==> src/rtl/counter_run_ctrl.sv <==
// Run/step/clear controller for the 32-bit LED counter datapath.
// Ports: clk, rst_n (sync, active-low), btn_raw, sw_raw in;
//        ctr_en, ctr_clr, state[1:0], btn_db, sw_db out.

module counter_run_ctrl_db #(
    parameter int DB_CYCLES = 50000,
    parameter int CNT_W     = 26
) (
    input  logic clk,
    input  logic rst_n,
    input  logic i_raw,
    output logic o_db
);
    localparam logic [CNT_W-1:0] DB_MAX = CNT_W'(DB_CYCLES - 1);

    logic             r_s1;
    logic             r_s2;
    logic             r_db;
    logic [CNT_W-1:0] r_cnt;

    always_ff @(posedge clk) begin
        if (!rst_n) begin
            r_s1  <= 1'b0;
            r_s2  <= 1'b0;
            r_db  <= 1'b0;
            r_cnt <= '0;
        end else begin
            r_s1 <= i_raw;
            r_s2 <= r_s1;
            if (r_s2 == r_db) begin
                r_cnt <= '0;
            end else if (r_cnt == DB_MAX) begin
                r_db  <= r_s2;
                r_cnt <= '0;
            end else begin
                r_cnt <= r_cnt + 1'b1;
            end
        end
    end

    assign o_db = r_db;
endmodule

module counter_run_ctrl #(
    parameter int DB_CYCLES   = 50000,
    parameter int LONG_CYCLES = 25000000,
    parameter int RUN_DIV     = 1,
    parameter int CNT_W       = 26
) (
    input  logic       clk,
    input  logic       rst_n,
    input  logic       btn_raw,
    input  logic       sw_raw,
    output logic       ctr_en,
    output logic       ctr_clr,
    output logic [1:0] state,
    output logic       btn_db,
    output logic       sw_db
);
    localparam logic [CNT_W-1:0] LONG_MAX = CNT_W'(LONG_CYCLES - 1);
    localparam logic [CNT_W-1:0] DIV_MAX  = CNT_W'(RUN_DIV - 1);

    typedef enum logic [1:0] {
        S_IDLE  = 2'd0,
        S_RUN   = 2'd1,
        S_PAUSE = 2'd2,
        S_STEP  = 2'd3
    } state_t;

    state_t           r_state;
    state_t           w_nxt;
    logic             w_btn_db;
    logic             w_sw_db;
    logic             r_btn_prev;
    logic             r_cons;
    logic [CNT_W-1:0] r_hold;
    logic [CNT_W-1:0] r_presc;
    logic [CNT_W-1:0] w_presc_nxt;
    logic             r_en;
    logic             r_clr;
    logic             w_long;
    logic             w_short;

    counter_run_ctrl_db #(.DB_CYCLES(DB_CYCLES), .CNT_W(CNT_W)) u_db_btn (
        .clk   (clk),
        .rst_n (rst_n),
        .i_raw (btn_raw),
        .o_db  (w_btn_db)
    );

    counter_run_ctrl_db #(.DB_CYCLES(DB_CYCLES), .CNT_W(CNT_W)) u_db_sw (
        .clk   (clk),
        .rst_n (rst_n),
        .i_raw (sw_raw),
        .o_db  (w_sw_db)
    );

    // A press that already fired long_p is consumed: it neither
    // fires again nor yields a short press on release.
    assign w_long  = w_btn_db && !r_cons && (r_hold == LONG_MAX);
    assign w_short = r_btn_prev && !w_btn_db && !r_cons;

    always_ff @(posedge clk) begin
        if (!rst_n) begin
            r_btn_prev <= 1'b0;
            r_cons     <= 1'b0;
            r_hold     <= '0;
        end else begin
            r_btn_prev <= w_btn_db;
            if (w_btn_db) begin
                if (!r_cons && !w_long) begin
                    r_hold <= r_hold + 1'b1;
                end
                r_cons <= r_cons | w_long;
            end else begin
                r_hold <= '0;
                r_cons <= 1'b0;
            end
        end
    end

    always_comb begin
        w_nxt = r_state;
        if (w_long) begin
            w_nxt = S_IDLE;
        end else begin
            unique case (r_state)
                S_IDLE, S_PAUSE: begin
                    if (w_short) begin
                        w_nxt = w_sw_db ? S_RUN : S_STEP;
                    end
                end
                S_RUN: begin
                    if (w_short || !w_sw_db) begin
                        w_nxt = S_PAUSE;
                    end
                end
                S_STEP: begin
                    w_nxt = S_PAUSE;
                end
                default: begin
                    w_nxt = S_IDLE;
                end
            endcase
        end
    end

    assign w_presc_nxt = (r_presc == DIV_MAX) ? '0 : r_presc + 1'b1;

    // ctr_en is decoded from the state being entered so the strobe
    // lines up with the first cycle of RUN/STEP.
    always_ff @(posedge clk) begin
        if (!rst_n) begin
            r_state <= S_IDLE;
            r_presc <= '0;
            r_en    <= 1'b0;
            r_clr   <= 1'b0;
        end else begin
            r_state <= w_nxt;
            r_clr   <= w_long;
            if (w_nxt == S_RUN) begin
                if (r_state != S_RUN) begin
                    r_presc <= '0;
                    r_en    <= 1'b1;
                end else begin
                    r_presc <= w_presc_nxt;
                    r_en    <= (w_presc_nxt == '0);
                end
            end else begin
                r_presc <= '0;
                r_en    <= (w_nxt == S_STEP);
            end
        end
    end

    assign ctr_en  = r_en;
    assign ctr_clr = r_clr;
    assign state   = r_state;
    assign btn_db  = w_btn_db;
    assign sw_db   = w_sw_db;
endmodule

==> config.mk <==
export PLATFORM = asap7
export DESIGN_NAME = counter_run_ctrl
export DESIGN_NICKNAME = d
export VERILOG_FILES = /design/src/rtl/counter_run_ctrl.sv
export SDC_FILE = /design/constraint.sdc
export NUM_CORES = 1
export LEC_CHECK = 0
export ABC_AREA = 1
export BUFFER_PORTS_ARGS = -buffer_cell BUFx2_ASAP7_75t_R
export CORE_MARGIN = 0.5
export CORE_UTILIZATION = 63
export CORNER = TC
export CTS_CLUSTER_SIZE = 16
export DETAILED_ROUTE_END_ITERATION = 12
export PLACE_DENSITY = 0.87
export SLEW_MARGIN = 20
export SYNTH_ARGS = -nofsm -noshare
export SYNTH_HDL_FRONTEND = slang
export SYNTH_SLANG_ARGS = --single-unit
==> constraint.sdc <==
# times in ps, capacitances in fF
create_clock -name clk -period 340 [get_ports clk]
set_input_delay 51 -clock clk [delete_from_list [all_inputs] [get_ports clk]]
set_output_delay 51 -clock clk [all_outputs]
set_load 1 [all_outputs]
# [After elaboration in Yosys (flattened, before gate mapping)]
# Cells that the tools add are included.
[op_classes] muxes=8 n_eq_ne=11 bitwise_logic=5 n_addsub=4 n_reduce_logical=20
[op_table] cell="$add 26x1->26 const B" count=4
[op_table] cell="$eq 26x16->1 const B" count=2
[op_table] cell="$logic_not 26->1" count=2
[op_table] cell="$eq 26x25->1 const B" count=1
[op_table] cell="$mux 26" count=1
[op_table] cell="$reduce_or 3->1" count=3
[op_table] cell="$mux 2" count=4
[op_table] cell="$eq 2x2->1 const B" count=3
[op_table] cell="$pmux 2 s3" count=1
[op_table] cell="$reduce_and 2->1" count=3
[op_table] cell="$logic_and 1x1->1" count=5
[op_table] cell="$eq 2x1->1 const B" count=2
[op_table] cell="$logic_not 1->1" count=4
[op_table] cell="$not 1->1" count=4
[op_table] cell="$eq 1x1->1" count=2
[op_table] cell="$logic_not 2->1" count=1
[op_table] cell="$mux 1" count=2
[op_table] cell="$ne 2x1->1 const B" count=1
[op_table] cell="$reduce_or 2->1" count=1
[op_table] cell="$logic_or 1x1->1" count=1
[op_table] cell="$or 1x1->1" count=1
[word_totals] input_bits=4 regBits=116 out_inout_bits=6

# [Depth between registers and ports, before layout]
# Gate-level depths: netlist of run 1.
[depth] depth_word=10 ltp_mapped=11 mapped_depth_nobuf=9

# [By module]
# Synthesis of run 1 repeated with hierarchy kept, for this count alone.
[unflattened] cells_unflattened=836 area_unflattened_um2=105.967
[modules_own_cells] mod="counter_run_ctrl_db" cells_per_inst=221 area_per_inst_um2=27.600 n_inst=2
[modules_own_cells] mod="counter_run_ctrl" cells_per_inst=394 area_per_inst_um2=50.768 n_inst=1

# [Least setup slack after synthesis of run 1]
# Ideal clock, no wire load.
[synth_path] kind="register to register" from="register r_hold[18]" to="register r_presc[10]" n_path_buf=2 setup_time_ps=20.1 arrival_ps=275.9 setup_slack_ps=44.0 stages_incl_launch_ff=11 period_less_slack_ps=296.0 path_cell_list="DFFHQNx1 -> NOR2x2 -> AND3x2 -> NAND3x2 -> NOR2x2 -> NAND2x2 -> AND3x1 -> BUFx6f -> NAND2x2 -> BUFx12f -> NOR2x2"
[synth_between] elab_chain_cells=6
[synth_lines] element="start: declaration" line_no="76" rtl="logic [CNT_W-1:0] r_hold;"
[synth_lines] element="start signal: assignment" line_no="112" rtl="r_hold <= r_hold + 1'b1;"
[synth_lines] element="$eq 26x25->1" line_no="100" rtl="assign w_long = w_btn_db && !r_cons && (r_hold == LONG_MAX);"
[synth_lines] element="$logic_and 1x1->1" line_no="100"
[synth_lines] element="$mux 2" line_no="124" rtl="if (w_long) begin"
[synth_lines] element="$eq 2x1->1" line_no="161" rtl="if (w_nxt == S_RUN) begin"
[synth_lines] element="$not 1->1 (no source line)"
[synth_lines] element="$reduce_or 3->1 (no source line)"
[synth_lines] element="end signal: assignment" line_no="166" rtl="r_presc <= w_presc_nxt;"
[synth_lines] element="end: declaration" line_no="77" rtl="logic [CNT_W-1:0] r_presc;"
# Every way passes these cells.
# A chain may end at the register's enable or synchronous reset.

# [Worst setup path in the final report of run 1]
[layout_path] from="register r_hold[19]" to="register r_presc[12]"
# Same word-level chain as after synthesis.

==> key figures, run 1 <==
Global routing
  • Global-route wire length before repair: 2360 um
  • Routing usage on M4: 0.0275
  • Total gr overflow: 0
  • M3 usage: 0.244
  • Total track usage: 0.110
  • Vias in the first global route: roughly 5.4k
  • Global route hottest layer: M3
  • Largest net degree at the start of global routing: 24
  • Routing usage on M2: 0.228

Die
  • Die H: approximately 13 um
  • Num rows: between 40 and 50
  • CORE AREA: ~140 um2
  • Initial Util: 0.640
  • Die X: 13.0 um
  • Die area: approximately 170 um2
  • Top Ports: 10

Run status
  • Outcome: complete, no violations

Synth
  • Syn Area/Cell: 0.130 um2
  • Post-synth top area cell: DFFHQNx1
  • Synth Cell Area: about 90 um2
  • Synthesized flop and latch total: roughly 120
  • Cell count after synthesis: between 600 and 700
  • Syn. warnings: 1
  • Post-synthesis sequential area ratio: 0.375
  • Post-synth cell types: 36
  • Area contributors post-synth: DFFHQNx1 37%, NOR2x1 8.2%, NAND2x1 6.3%
  • Dominant synthesized flop cell: DFFHQNx1
  • Syn Nets: 700
  • Top-area cell type share of the netlist area: 0.375
  • Async SR Flop Fraction: 0

Pwr
  • Clock power share: 0.593
  • IR drop worst, VDD: about 4.2 mV
  • Power per cell area: slightly above 10000 mW/mm2
  • Pleak: 0.0916 uW
  • Flop pwr share: 0.399
  • Switching share of power: 0.181
  • Switching pwr: ~190 uW
  • Pint: 836 uW
  • Comb pwr share: 0.008

STA
  • Clk_skew: 5.38 ps
  • Worst-Margin Slew: 94.3 ps
  • Final WS setup: ~23 ps
  • TNS Setup: 0 ps
  • Final Cycle Share: 0.931
  • RSZ-0062 raised after global routing: no
  • Slew headroom: 0.705
  • Setup violations, final: 0
  • Fmax: 3160 MHz
  • Final worst path period need: around 320 ps
  • Final Hold Viols: 0
  • Final Max Slew Viols: 0

Critical path
  • Critical Path End Type: flip-flop
  • RR Endpoint: r_presc[12]$_SDFF_PP0_
  • Crit path DAT: approximately 380 ps
  • R2r setup slk: about 23 ps
  • FF-to-FF path depth: 9
  • Startpoint types: flip-flop
  • CP Class: flip-flop to flip-flop
  • Worst R2R Start: r_hold[19]$_SDFFE_PN0P_
  • Worst Path Required: around 410 ps
  • Crit-path max FO: 23

Detailed routing
  • Average wire per standard cell: about 1.7 um
  • Routed wl M4: about 55 um
  • Via count: approximately 5.4k
  • WL M3: 757 um
  • Drt pass-1 iters: 4
  • Initial drt markers: 96
  • M2 WL: roughly 530 um
  • DRC violations left: 0
  • Post-route antenna net violation count: 0
  • Routed wire length: approximately 1400 um
  • Vias per cell: about 6.5

Flow run
  • Max-Cap Viols: 0

Layout
  • Most frequent cells in the layout: 116 x DFFHQNx1, 94 x INVx1, 85 x NOR2x1
  • # fillers: 630
  • Leading cell type in the layout, fill and taps excluded: DFFHQNx1
  • # diodes: 0
  • Net count, final: 728
  • Layout cell share with drive strength beyond 1: 0.258
  • Area growth from synthesis to layout: 10.7%

Clock network
  • Clk sinks: between 100 and 150
  • Post-CTS Setup Bufs: 0
  • CTS tree: built
  • Gates resized, CTS repair: 0
  • Clock latency on the worst-skew pair: between 80 and 90 ps
  • Hold-fix buffers, CTS: 3
  • Clock transition at path regs: ~15 ps
  • Root buf cell: BUFx4
  • Total CTS buffers: 17
  • H-tree Lvls: 4
  • CTS max path bufs: 2

Place
  • Detail Placement HPWL: just under 1000 um
  • Placement Setup Slack: about 31 ps
  • IO Port Bufs: 9
  • RD Place Congestion: slightly above 0.5

Min path
  • Hold endpoint: u_db_btn.r_s1$_SDFF_PN0_
  • Hold path cells: 3
  • Hold wc startpoint: btn_raw
  • Worst hold path type: primary input to flip-flop
==> routing by layer <==
metal  up-vias  part of all wire
M1        2292                 -
M2        2909              0.39
M3         146              0.55
M4          25             0.040
M5           0             0.017
M6           0                 0
M7           -                 0
==> synthesized netlist by cell type (17+ instances only) <==
cell type and number:
DFFHQNx1 116, OA21x2 23, NOR2x1 85, AND3x1 63, OAI21x1 22, INVx1 94, AND2x2 27, XOR2x2 26
AND4x1 17, NAND2x1 65, AOI21x1 36, NOR2x2 26
==> per-stage QoR <==
step                      hold slack [ps]  instances  power (uW)  utilization  cell area, um2
after global routing                 2.98        825        1040        0.708            99.9
after floorplan                      48.9        696         426            -            90.3
final                                6.88        825        1020        0.708            99.9
after CTS                            1.87        824        1020        0.708            99.9
after global placement               49.7        789         427        0.656            92.6
after detailed placement             49.6        789         427        0.656            92.6
==> layout make-up <==
cell class	instances	area, um2	share of cell area
tap	88	2.57	0.0257
multi-input combinational	466	49.9	0.500
clock buffer	28	6.75	0.0676
timing repair buffer	26	2.20	0.0220
clock inverter	4	0.321	0.00321
sequential	116	33.8	0.338
inverter	97	4.33	0.0433
==> flip-flops by register name, summed over array words and instances, names as in the netlist, 2 cells and up <==
signal and count:
r_presc 26, u_db_sw.r_cnt 26, state 2, r_hold 26
u_db_btn.r_cnt 26
==> power by group through the flow <==
stage / logic [uW] / clock network (uW) / registers, uW
2_1_floorplan: 6.35 / 0 / 420
3_3_place_gp: 6.96 / 0 / 420
3_5_place_dp: 7.03 / 0 / 420
4_1_cts: 7.68 / 609 / 408
5_1_grt: 8.28 / 623 / 407
6_report: 7.82 / 606 / 408
==> cell families after synthesis <==
family,synth area share
simple gates,0.381
compound gates,0.117
xor+xnor,0.0551
flops,0.375
buf+inv,0.0723
==> worst max-delay path, stage by stage, from the launching register on <==
cell,delay [ps]
DFFHQNx1,74
NOR2x2,22
AND3x2,29
NAND3x2,17
NOR2x2,20
NAND2x2,19
AND3x1,38
NAND2x2,12
BUFx10,35
NOR2x2,16
==> worst max-delay path by stage <==
stage / start / to / slack (ps) / cells past startpoint
floorplan: r_hold[18]$_SDFFE_PN0P_ / r_presc[10]$_SDFF_PP0_ / 44 / 10
global placement: u_db_btn.r_cnt[0]$_SDFF_PP0_ / u_db_btn.r_cnt[23]$_SDFF_PP0_ / 36 / 7
detailed placement: r_presc[0]$_SDFF_PP0_ / r_presc[9]$_SDFF_PP0_ / 31 / 8
CTS: r_presc[0]$_SDFF_PP0_ / r_presc[9]$_SDFF_PP0_ / 30 / 8
global route: r_presc[0]$_SDFF_PP0_ / r_presc[25]$_SDFF_PP0_ / 14 / 8
finish: r_hold[19]$_SDFFE_PN0P_ / r_presc[12]$_SDFF_PP0_ / 23 / 9
(Power assumes the default switching activity.)
==> run 2, diff against run 1 <==
--- a/config.mk
+++ b/config.mk
@@ -6,13 +6,13 @@
 export NUM_CORES = 1
 export LEC_CHECK = 0
 export ABC_AREA = 1
-export BUFFER_PORTS_ARGS = -buffer_cell BUFx2_ASAP7_75t_R
 export CORE_MARGIN = 0.5
 export CORE_UTILIZATION = 63
 export CORNER = TC
 export CTS_CLUSTER_SIZE = 16
 export DETAILED_ROUTE_END_ITERATION = 12
-export PLACE_DENSITY = 0.87
+export DONT_BUFFER_PORTS = 1
+export PLACE_DENSITY = 0.86
 export SLEW_MARGIN = 20
 export SYNTH_ARGS = -nofsm -noshare
 export SYNTH_HDL_FRONTEND = slang
==> key figures, run 2 (synthesis gave the netlist of run 1 again) <==
Critical path
  • Worst Path Required: 407 ps (about the same)
  • Crit path DAT: 386 ps (+2 ps)
  • R2r setup slk: 21 ps (-3 ps)
  • Crit path top cell by count: NOR2x2
  • Worst R2R Start: r_hold[19]$_SDFFE_PN0P_
  • Crit-path leading delay family: simple AND/OR/NAND/NOR gates
  • FF-to-FF path depth: 9 (unchanged)
  • Critical Path End Type: flip-flop
  • Startpoint types: flip-flop
  • RR Endpoint: r_presc[17]$_SDFF_PP0_
  • Cell Chain, Critical Path: NOR2x2, AND3x2, NAND3x2, NOR2x2, NAND2x2, AND3x1, NAND2x2, BUFx6f, NOR2x2
  • Slowest stage delay, CP: 74 ps (about the same)
  • Crit-path max FO: 23 (unchanged)
  • CP Class: flip-flop to flip-flop
  • CP bufs+invs: 1 (unchanged)
  • Worst path slowest cell: DFFHQNx1

Clock network
  • H-tree Lvls: 4 (unchanged)
  • CTS tree: built
  • Clock latency on the worst-skew pair: 84 ps (about the same)
  • Clock transition at path regs: 15 ps (about the same)
  • Total CTS buffers: 17 (unchanged)
  • Root buf cell: BUFx4
  • Clk sinks: 116 (unchanged)
  • CTS max path bufs: 2 (unchanged)
  • Gates resized, CTS repair: 0 (unchanged)

Global routing
  • Total track usage: 0.106 (-0.00359)
  • M3 usage: 0.220 (-0.0243)
  • Vias in the first global route: 5370 (+0.019%)
  • Global-route wire length before repair: 2320 um (-2.0%)
  • Largest net degree at the start of global routing: 24 (unchanged)
  • Routing usage on M2: 0.236 (+0.00767)
  • Total gr overflow: 0 (unchanged)
  • Global route hottest layer: M2
  • Routing usage on M4: 0.0371 (+0.00965)

Min path
  • Hold path cells: 3 (unchanged)
  • Worst hold path type: primary input to flip-flop
  • Hold wc startpoint: btn_raw
  • Hold endpoint: u_db_btn.r_s1$_SDFF_PN0_

Pwr
  • Comb pwr share: 0.008 (about the same)
  • Switching pwr: 184 uW (-0.66%)
  • IR drop worst, VDD: 3.57 mV (-15%)
  • Switching share of power: 0.197 (+0.0155)
  • Pint: 751 uW (-10%)
  • Power per cell area: 9500 mW/mm2 (-7.0%)
  • Clock power share: 0.555 (-0.038)
  • Flop pwr share: 0.436 (+0.037)
  • Pleak: 0.0888 uW (-3.1%)

Layout
  • Area growth from synthesis to layout: 8.93%
  • Layout cell share with drive strength beyond 1: 0.252 (-0.00609)
  • # fillers: 646 (+2.5%)
  • # diodes: 0 (unchanged)
  • Most frequent cells in the layout: 116 x DFFHQNx1, 94 x INVx1, 85 x NOR2x1
  • FF/Latch Area: 33.8 um2 (unchanged)
  • Leading cell type in the layout, fill and taps excluded: DFFHQNx1
  • Area of the multi-input gates: 49.9 um2 (unchanged)
  • Net count, final: 722 (-0.82%)
  • Post-layout util: 0.697 (-0.0112)

STA
  • Setup violations, final: 0 (unchanged)
  • TNS Setup: 0 ps (unchanged)
  • Final Hold Viols: 0 (unchanged)
  • Slew headroom: 0.686 (-0.0190)
  • Final worst path period need: 319 ps (+2.60 ps)
  • Final Cycle Share: 0.939 (+0.00763)
  • Worst-Margin Slew: 100 ps (+6.08 ps)
  • Fmax: 3130 MHz (-0.81%)
  • Clk_skew: 6.17 ps (+0.789 ps)
  • RSZ-0062 raised after global routing: no
  • Final Max Slew Viols: 0 (unchanged)

Die
  • CORE AREA: 141 um2 (unchanged)
  • Top Ports: 10 (unchanged)
  • Initial Util: 0.640 (unchanged)
  • Die area: 168 um2 (unchanged)
  • Num rows: 44 (unchanged)
  • Die X: 13.0 um (unchanged)
  • Die H: 13.0 um (unchanged)

Place
  • Detail Placement HPWL: 962 um (-0.88%)
  • RD Place Congestion: 0.563 (+11%)
  • IO Port Bufs: 0 (-9)

Detailed routing
  • DRC violations left: 0 (unchanged)
  • Vias per cell: 6.66 (+2.3%)
  • Average wire per standard cell: 1.61 um (-2.8%)
  • Via count: 5458 (+1.6%)
  • Routed wire length: 1320 um (-3.5%)
  • Initial drt markers: 93 (-3.1%)
  • Post-route antenna net violation count: 0 (unchanged)
  • Drt pass-1 iters: 4 (unchanged)

Flow run
  • Max-Cap Viols: 0 (unchanged)

Run status
  • Outcome: complete, no violations
[run 2: what timing repair did]
action                    4_1_cts  5_1_grt
hold buffers                    6        1
setup buffers                   0        0
hold endpoints to repair       11        1
[run 2: worst register-to-register path, stage by stage, from the launching register on]
cell	delay, ps
DFFHQNx1	74
NOR2x2	22
AND3x2	29
NAND3x2	18
NOR2x2	20
NAND2x2	19
AND3x1	38
NAND2x2	12
BUFx6f	38
NOR2x2	31
[run 2: how the worst max path moves through the flow]
stage,from,to,slack [ps],depth (start not counted)
2_1_floorplan,r_hold[18]$_SDFFE_PN0P_,r_presc[10]$_SDFF_PP0_,44,10
3_3_place_gp,u_db_btn.r_cnt[0]$_SDFF_PP0_,u_db_btn.r_cnt[24]$_SDFF_PP0_,31,6
3_5_place_dp,r_hold[19]$_SDFFE_PN0P_,r_presc[19]$_SDFF_PP0_,27,9
4_1_cts,r_hold[19]$_SDFFE_PN0P_,r_presc[19]$_SDFF_PP0_,24,9
5_1_grt,r_hold[19]$_SDFFE_PN0P_,r_presc[20]$_SDFF_PP0_,8,9
6_report,r_hold[19]$_SDFFE_PN0P_,r_presc[17]$_SDFF_PP0_,21,9
[run 2: metrics by stage]
| step | std cells | hold slack [ps] | setup slack, ps | total power [uW] | instance area (um2) |
|---|---|---|---|---|---|
| floorplan | 696 | 48.9 | 44.0 | 426 | 90.3 |
| global placement | 780 | 49.4 | 31.5 | 426 | 91.9 |
| detailed placement | 780 | 49.8 | 27.4 | 426 | 91.9 |
| CTS | 818 | 1.17 | 24.2 | 938 | 98.3 |
| global route | 819 | 0.671 | 8.39 | 951 | 98.4 |
| finish | 819 | 5.11 | 20.8 | 935 | 98.4 |
[run 2: cell type report]
class,count,share of cell area
Timing Repair Buffer,20,0.0173
Sequential cell,116,0.344
Multi-Input combinational cell,466,0.508
Clock buffer,25,0.0548
Clock inverter,7,0.00608
Inverter,97,0.0440
Tap cell,88,0.0261
[run 2: power groups by stage]
| stage | logic (uW) | registers (uW) | clock network (uW) |
|---|---|---|---|
| floorplan | 6.35 | 420 | 0 |
| global route | 8.27 | 407 | 536 |
| detailed placement | 5.95 | 420 | 0 |
| finish | 7.87 | 408 | 519 |
| global placement | 5.85 | 420 | 0 |
| CTS | 7.63 | 408 | 523 |
[run 2: layer usage]
metal	up-vias	routed length, um
M3	185	692
M5	0	16
M6	0	0
M2	2964	532
M4	30	80
M1	2279	-
M7	-	0
==> run 3, diff against run 2 <==
--- a/config.mk
+++ b/config.mk
@@ -6,6 +6,7 @@
 export NUM_CORES = 1
 export LEC_CHECK = 0
 export ABC_AREA = 1
+export CORE_ASPECT_RATIO = 0.75
 export CORE_MARGIN = 0.5
 export CORE_UTILIZATION = 63
 export CORNER = TC
==> key figures, run 3 (synthesis gave the netlist of run 1 again) <==
Run status
  • Outcome: complete, no violations

Min path
  • Hold endpoint: u_db_sw.r_s1$_SDFF_PN0_
  • Hold wc startpoint: sw_raw
  • Hold path cells: 4 (+1)
  • Worst hold path type: primary input to flip-flop

Critical path
  • RR Endpoint: r_presc[25]$_SDFF_PP0_
  • R2r setup slk: 24 ps (+3 ps)
  • Worst Path Required: 408 ps (about the same)
  • Crit-path max FO: 10 (-57%)
  • Stages on worst setup path: 8 (-1)
  • Crit path top cell by count: NOR2x1
  • FF-to-FF path depth: 8 (-1)
  • Crit-path leading delay family: simple AND/OR/NAND/NOR gates
  • Cell Chain, Critical Path: NOR2x1, AND3x1, NAND2x1, NOR2x1, NAND3x1, NOR2x1, XOR2x2, NOR2x2
  • Slowest stage delay, CP: 59 ps (-15 ps)
  • CP bufs+invs: 0 (-1)
  • Startpoint types: flip-flop
  • Critical Path End Type: flip-flop
  • CP Class: flip-flop to flip-flop
  • Worst R2R Start: r_presc[0]$_SDFF_PP0_
  • Worst path slowest cell: DFFHQNx1
  • Crit path DAT: 384 ps (-2 ps)

Detailed routing
  • Initial drt markers: 61 (-34%)
  • Post-route antenna net violation count: 0 (unchanged)
  • Via count: 5442 (-0.29%)
  • Vias per cell: 6.74 (+1.1%)
  • Average wire per standard cell: 1.69 um (+4.7%)
  • Routed wire length: 1370 um (+3.3%)
  • Drt pass-1 iters: 4 (unchanged)
  • DRC violations left: 0 (unchanged)

Layout
  • FF/Latch Area: 33.8 um2 (unchanged)
  • Most frequent cells in the layout: 116 x DFFHQNx1, 94 x INVx1, 85 x NOR2x1
  • # fillers: 635 (-1.7%)
  • Finished Layout Cells: 808 (-1.3%)
  • Layout cell share with drive strength beyond 1: 0.253 (+0.00102)
  • Leading cell type in the layout, fill and taps excluded: DFFHQNx1
  • Area of the multi-input gates: 49.9 um2 (unchanged)
  • Net count, final: 723 (+0.14%)
  • Area growth from synthesis to layout: 10.6%
  • # diodes: 0 (unchanged)
  • Post-layout util: 0.707 (+0.00981)

STA
  • Fmax: 3160 MHz (+0.94%)
  • Final Cycle Share: 0.930 (-0.00876)
  • Setup violations, final: 0 (unchanged)
  • Final Max Slew Viols: 0 (unchanged)
  • RSZ-0062 raised after global routing: no
  • Final worst path period need: 316 ps (-2.98 ps)
  • TNS Setup: 0 ps (unchanged)
  • Final Hold Viols: 0 (unchanged)
  • Slew headroom: 0.659 (-0.0272)
  • Final hold slack: 19.2 ps (+14.1 ps)
  • Worst-Margin Slew: 109 ps (+8.69 ps)
  • Clk_skew: 5.22 ps (-0.948 ps)

Clock network
  • CTS tree: built
  • CTS max path bufs: 2 (unchanged)
  • Post-CTS Setup Bufs: 0 (unchanged)
  • H-tree Lvls: 4 (unchanged)
  • Clock latency on the worst-skew pair: 84 ps (about the same)
  • Root buf cell: BUFx4
  • Total CTS buffers: 17 (unchanged)
  • Clk sinks: 116 (unchanged)
  • Clock transition at path regs: 15 ps (about the same)

Die
  • Initial Util: 0.639 (-0.000661)
  • Die X: 14.8 um (+14%)
  • Die area: 168 um2 (+0.15%)
  • Num rows: 38 (-14%)
  • CORE AREA: 141 um2 (+0.10%)
  • Top Ports: 10 (unchanged)
  • Die H: 11.4 um (-12%)

Place
  • IO Port Bufs: 0 (unchanged)
  • Detail Placement HPWL: 979 um (+1.7%)
  • Post-Place Cells: 767 (-1.7%)
  • RD Place Congestion: 0.544 (-3.4%)

Pwr
  • Pleak: 0.0919 uW (+3.5%)
  • IR drop worst, VDD: 5.37 mV (+51%)
  • Power per cell area: 10800 mW/mm2 (+13%)

Global routing
  • Global-route wire length before repair: 2330 um (+0.60%)
  • Largest net degree at the start of global routing: 24 (unchanged)
  • Total track usage: 0.107 (+0.00105)
  • Vias in the first global route: 5183 (-3.5%)
  • Total gr overflow: 0 (unchanged)

Flow run
  • Max-Cap Viols: 0 (unchanged)
-- run 3: worst max-delay path by stage --
stage / start / end / slack (ps)
4_1_cts: u_db_btn.r_cnt[0]$_SDFF_PP0_ / u_db_btn.r_cnt[23]$_SDFF_PP0_ / 30
3_3_place_gp: r_presc[0]$_SDFF_PP0_ / r_presc[25]$_SDFF_PP0_ / 36
6_report: r_presc[0]$_SDFF_PP0_ / r_presc[25]$_SDFF_PP0_ / 24
5_1_grt: r_presc[0]$_SDFF_PP0_ / r_presc[25]$_SDFF_PP0_ / 10
2_1_floorplan: r_hold[18]$_SDFFE_PN0P_ / r_presc[10]$_SDFF_PP0_ / 44
3_5_place_dp: u_db_btn.r_cnt[0]$_SDFF_PP0_ / u_db_btn.r_cnt[23]$_SDFF_PP0_ / 29
-- run 3: stage by stage --
step	worst slack (ps)	power (uW)	cell area (um2)
detailed placement	29.5	426	91.5
finish	23.8	1080	99.8
floorplan	44.0	426	90.3
CTS	29.7	1080	99.6
global placement	35.9	426	91.5
global route	9.82	1090	99.8
-- run 3: report_power, final --
part / switching (uW) / internal [uW]
clock network: 182 / 477
logic: 4.65 / 3.40
registers: 0.685 / 407
-- run 3: repair_timing --
action | 4_1_cts | 5_1_grt
resized for setup | 0 | 0
hold endpoints to repair | 10 | 4
setup endpoints to repair | 0 | 0
hold buffers | 6 | 3
-- run 3: routing by layer --
layer | up-vias | track usage | wire length [um]
M1 | 2281 | - | -
M2 | 2930 | 0.252 | 584
M3 | 210 | 0.208 | 659
M4 | 21 | 0.0364 | 100
M5 | 0 | 0.0272 | 21
M6 | 0 | 0 | 0
M7 | - | 0 | 0
-- run 3: worst min-delay path, stage by stage --
cell and delay [ps]:
BUFx2 15, BUFx2 17, AND2x2 17, BUFx2 17
-- run 3: final cells by class --
| type | instances | share of cell area |
|---|---|---|
| well taps | 76 | 0.0222 |
| multi-input cells | 466 | 0.500 |
| inverters | 97 | 0.0434 |
| flip-flops and latches | 116 | 0.339 |
| repair buffers | 21 | 0.0183 |
| clock inverters | 1 | 0.00117 |
| clock buffers | 31 | 0.0761 |
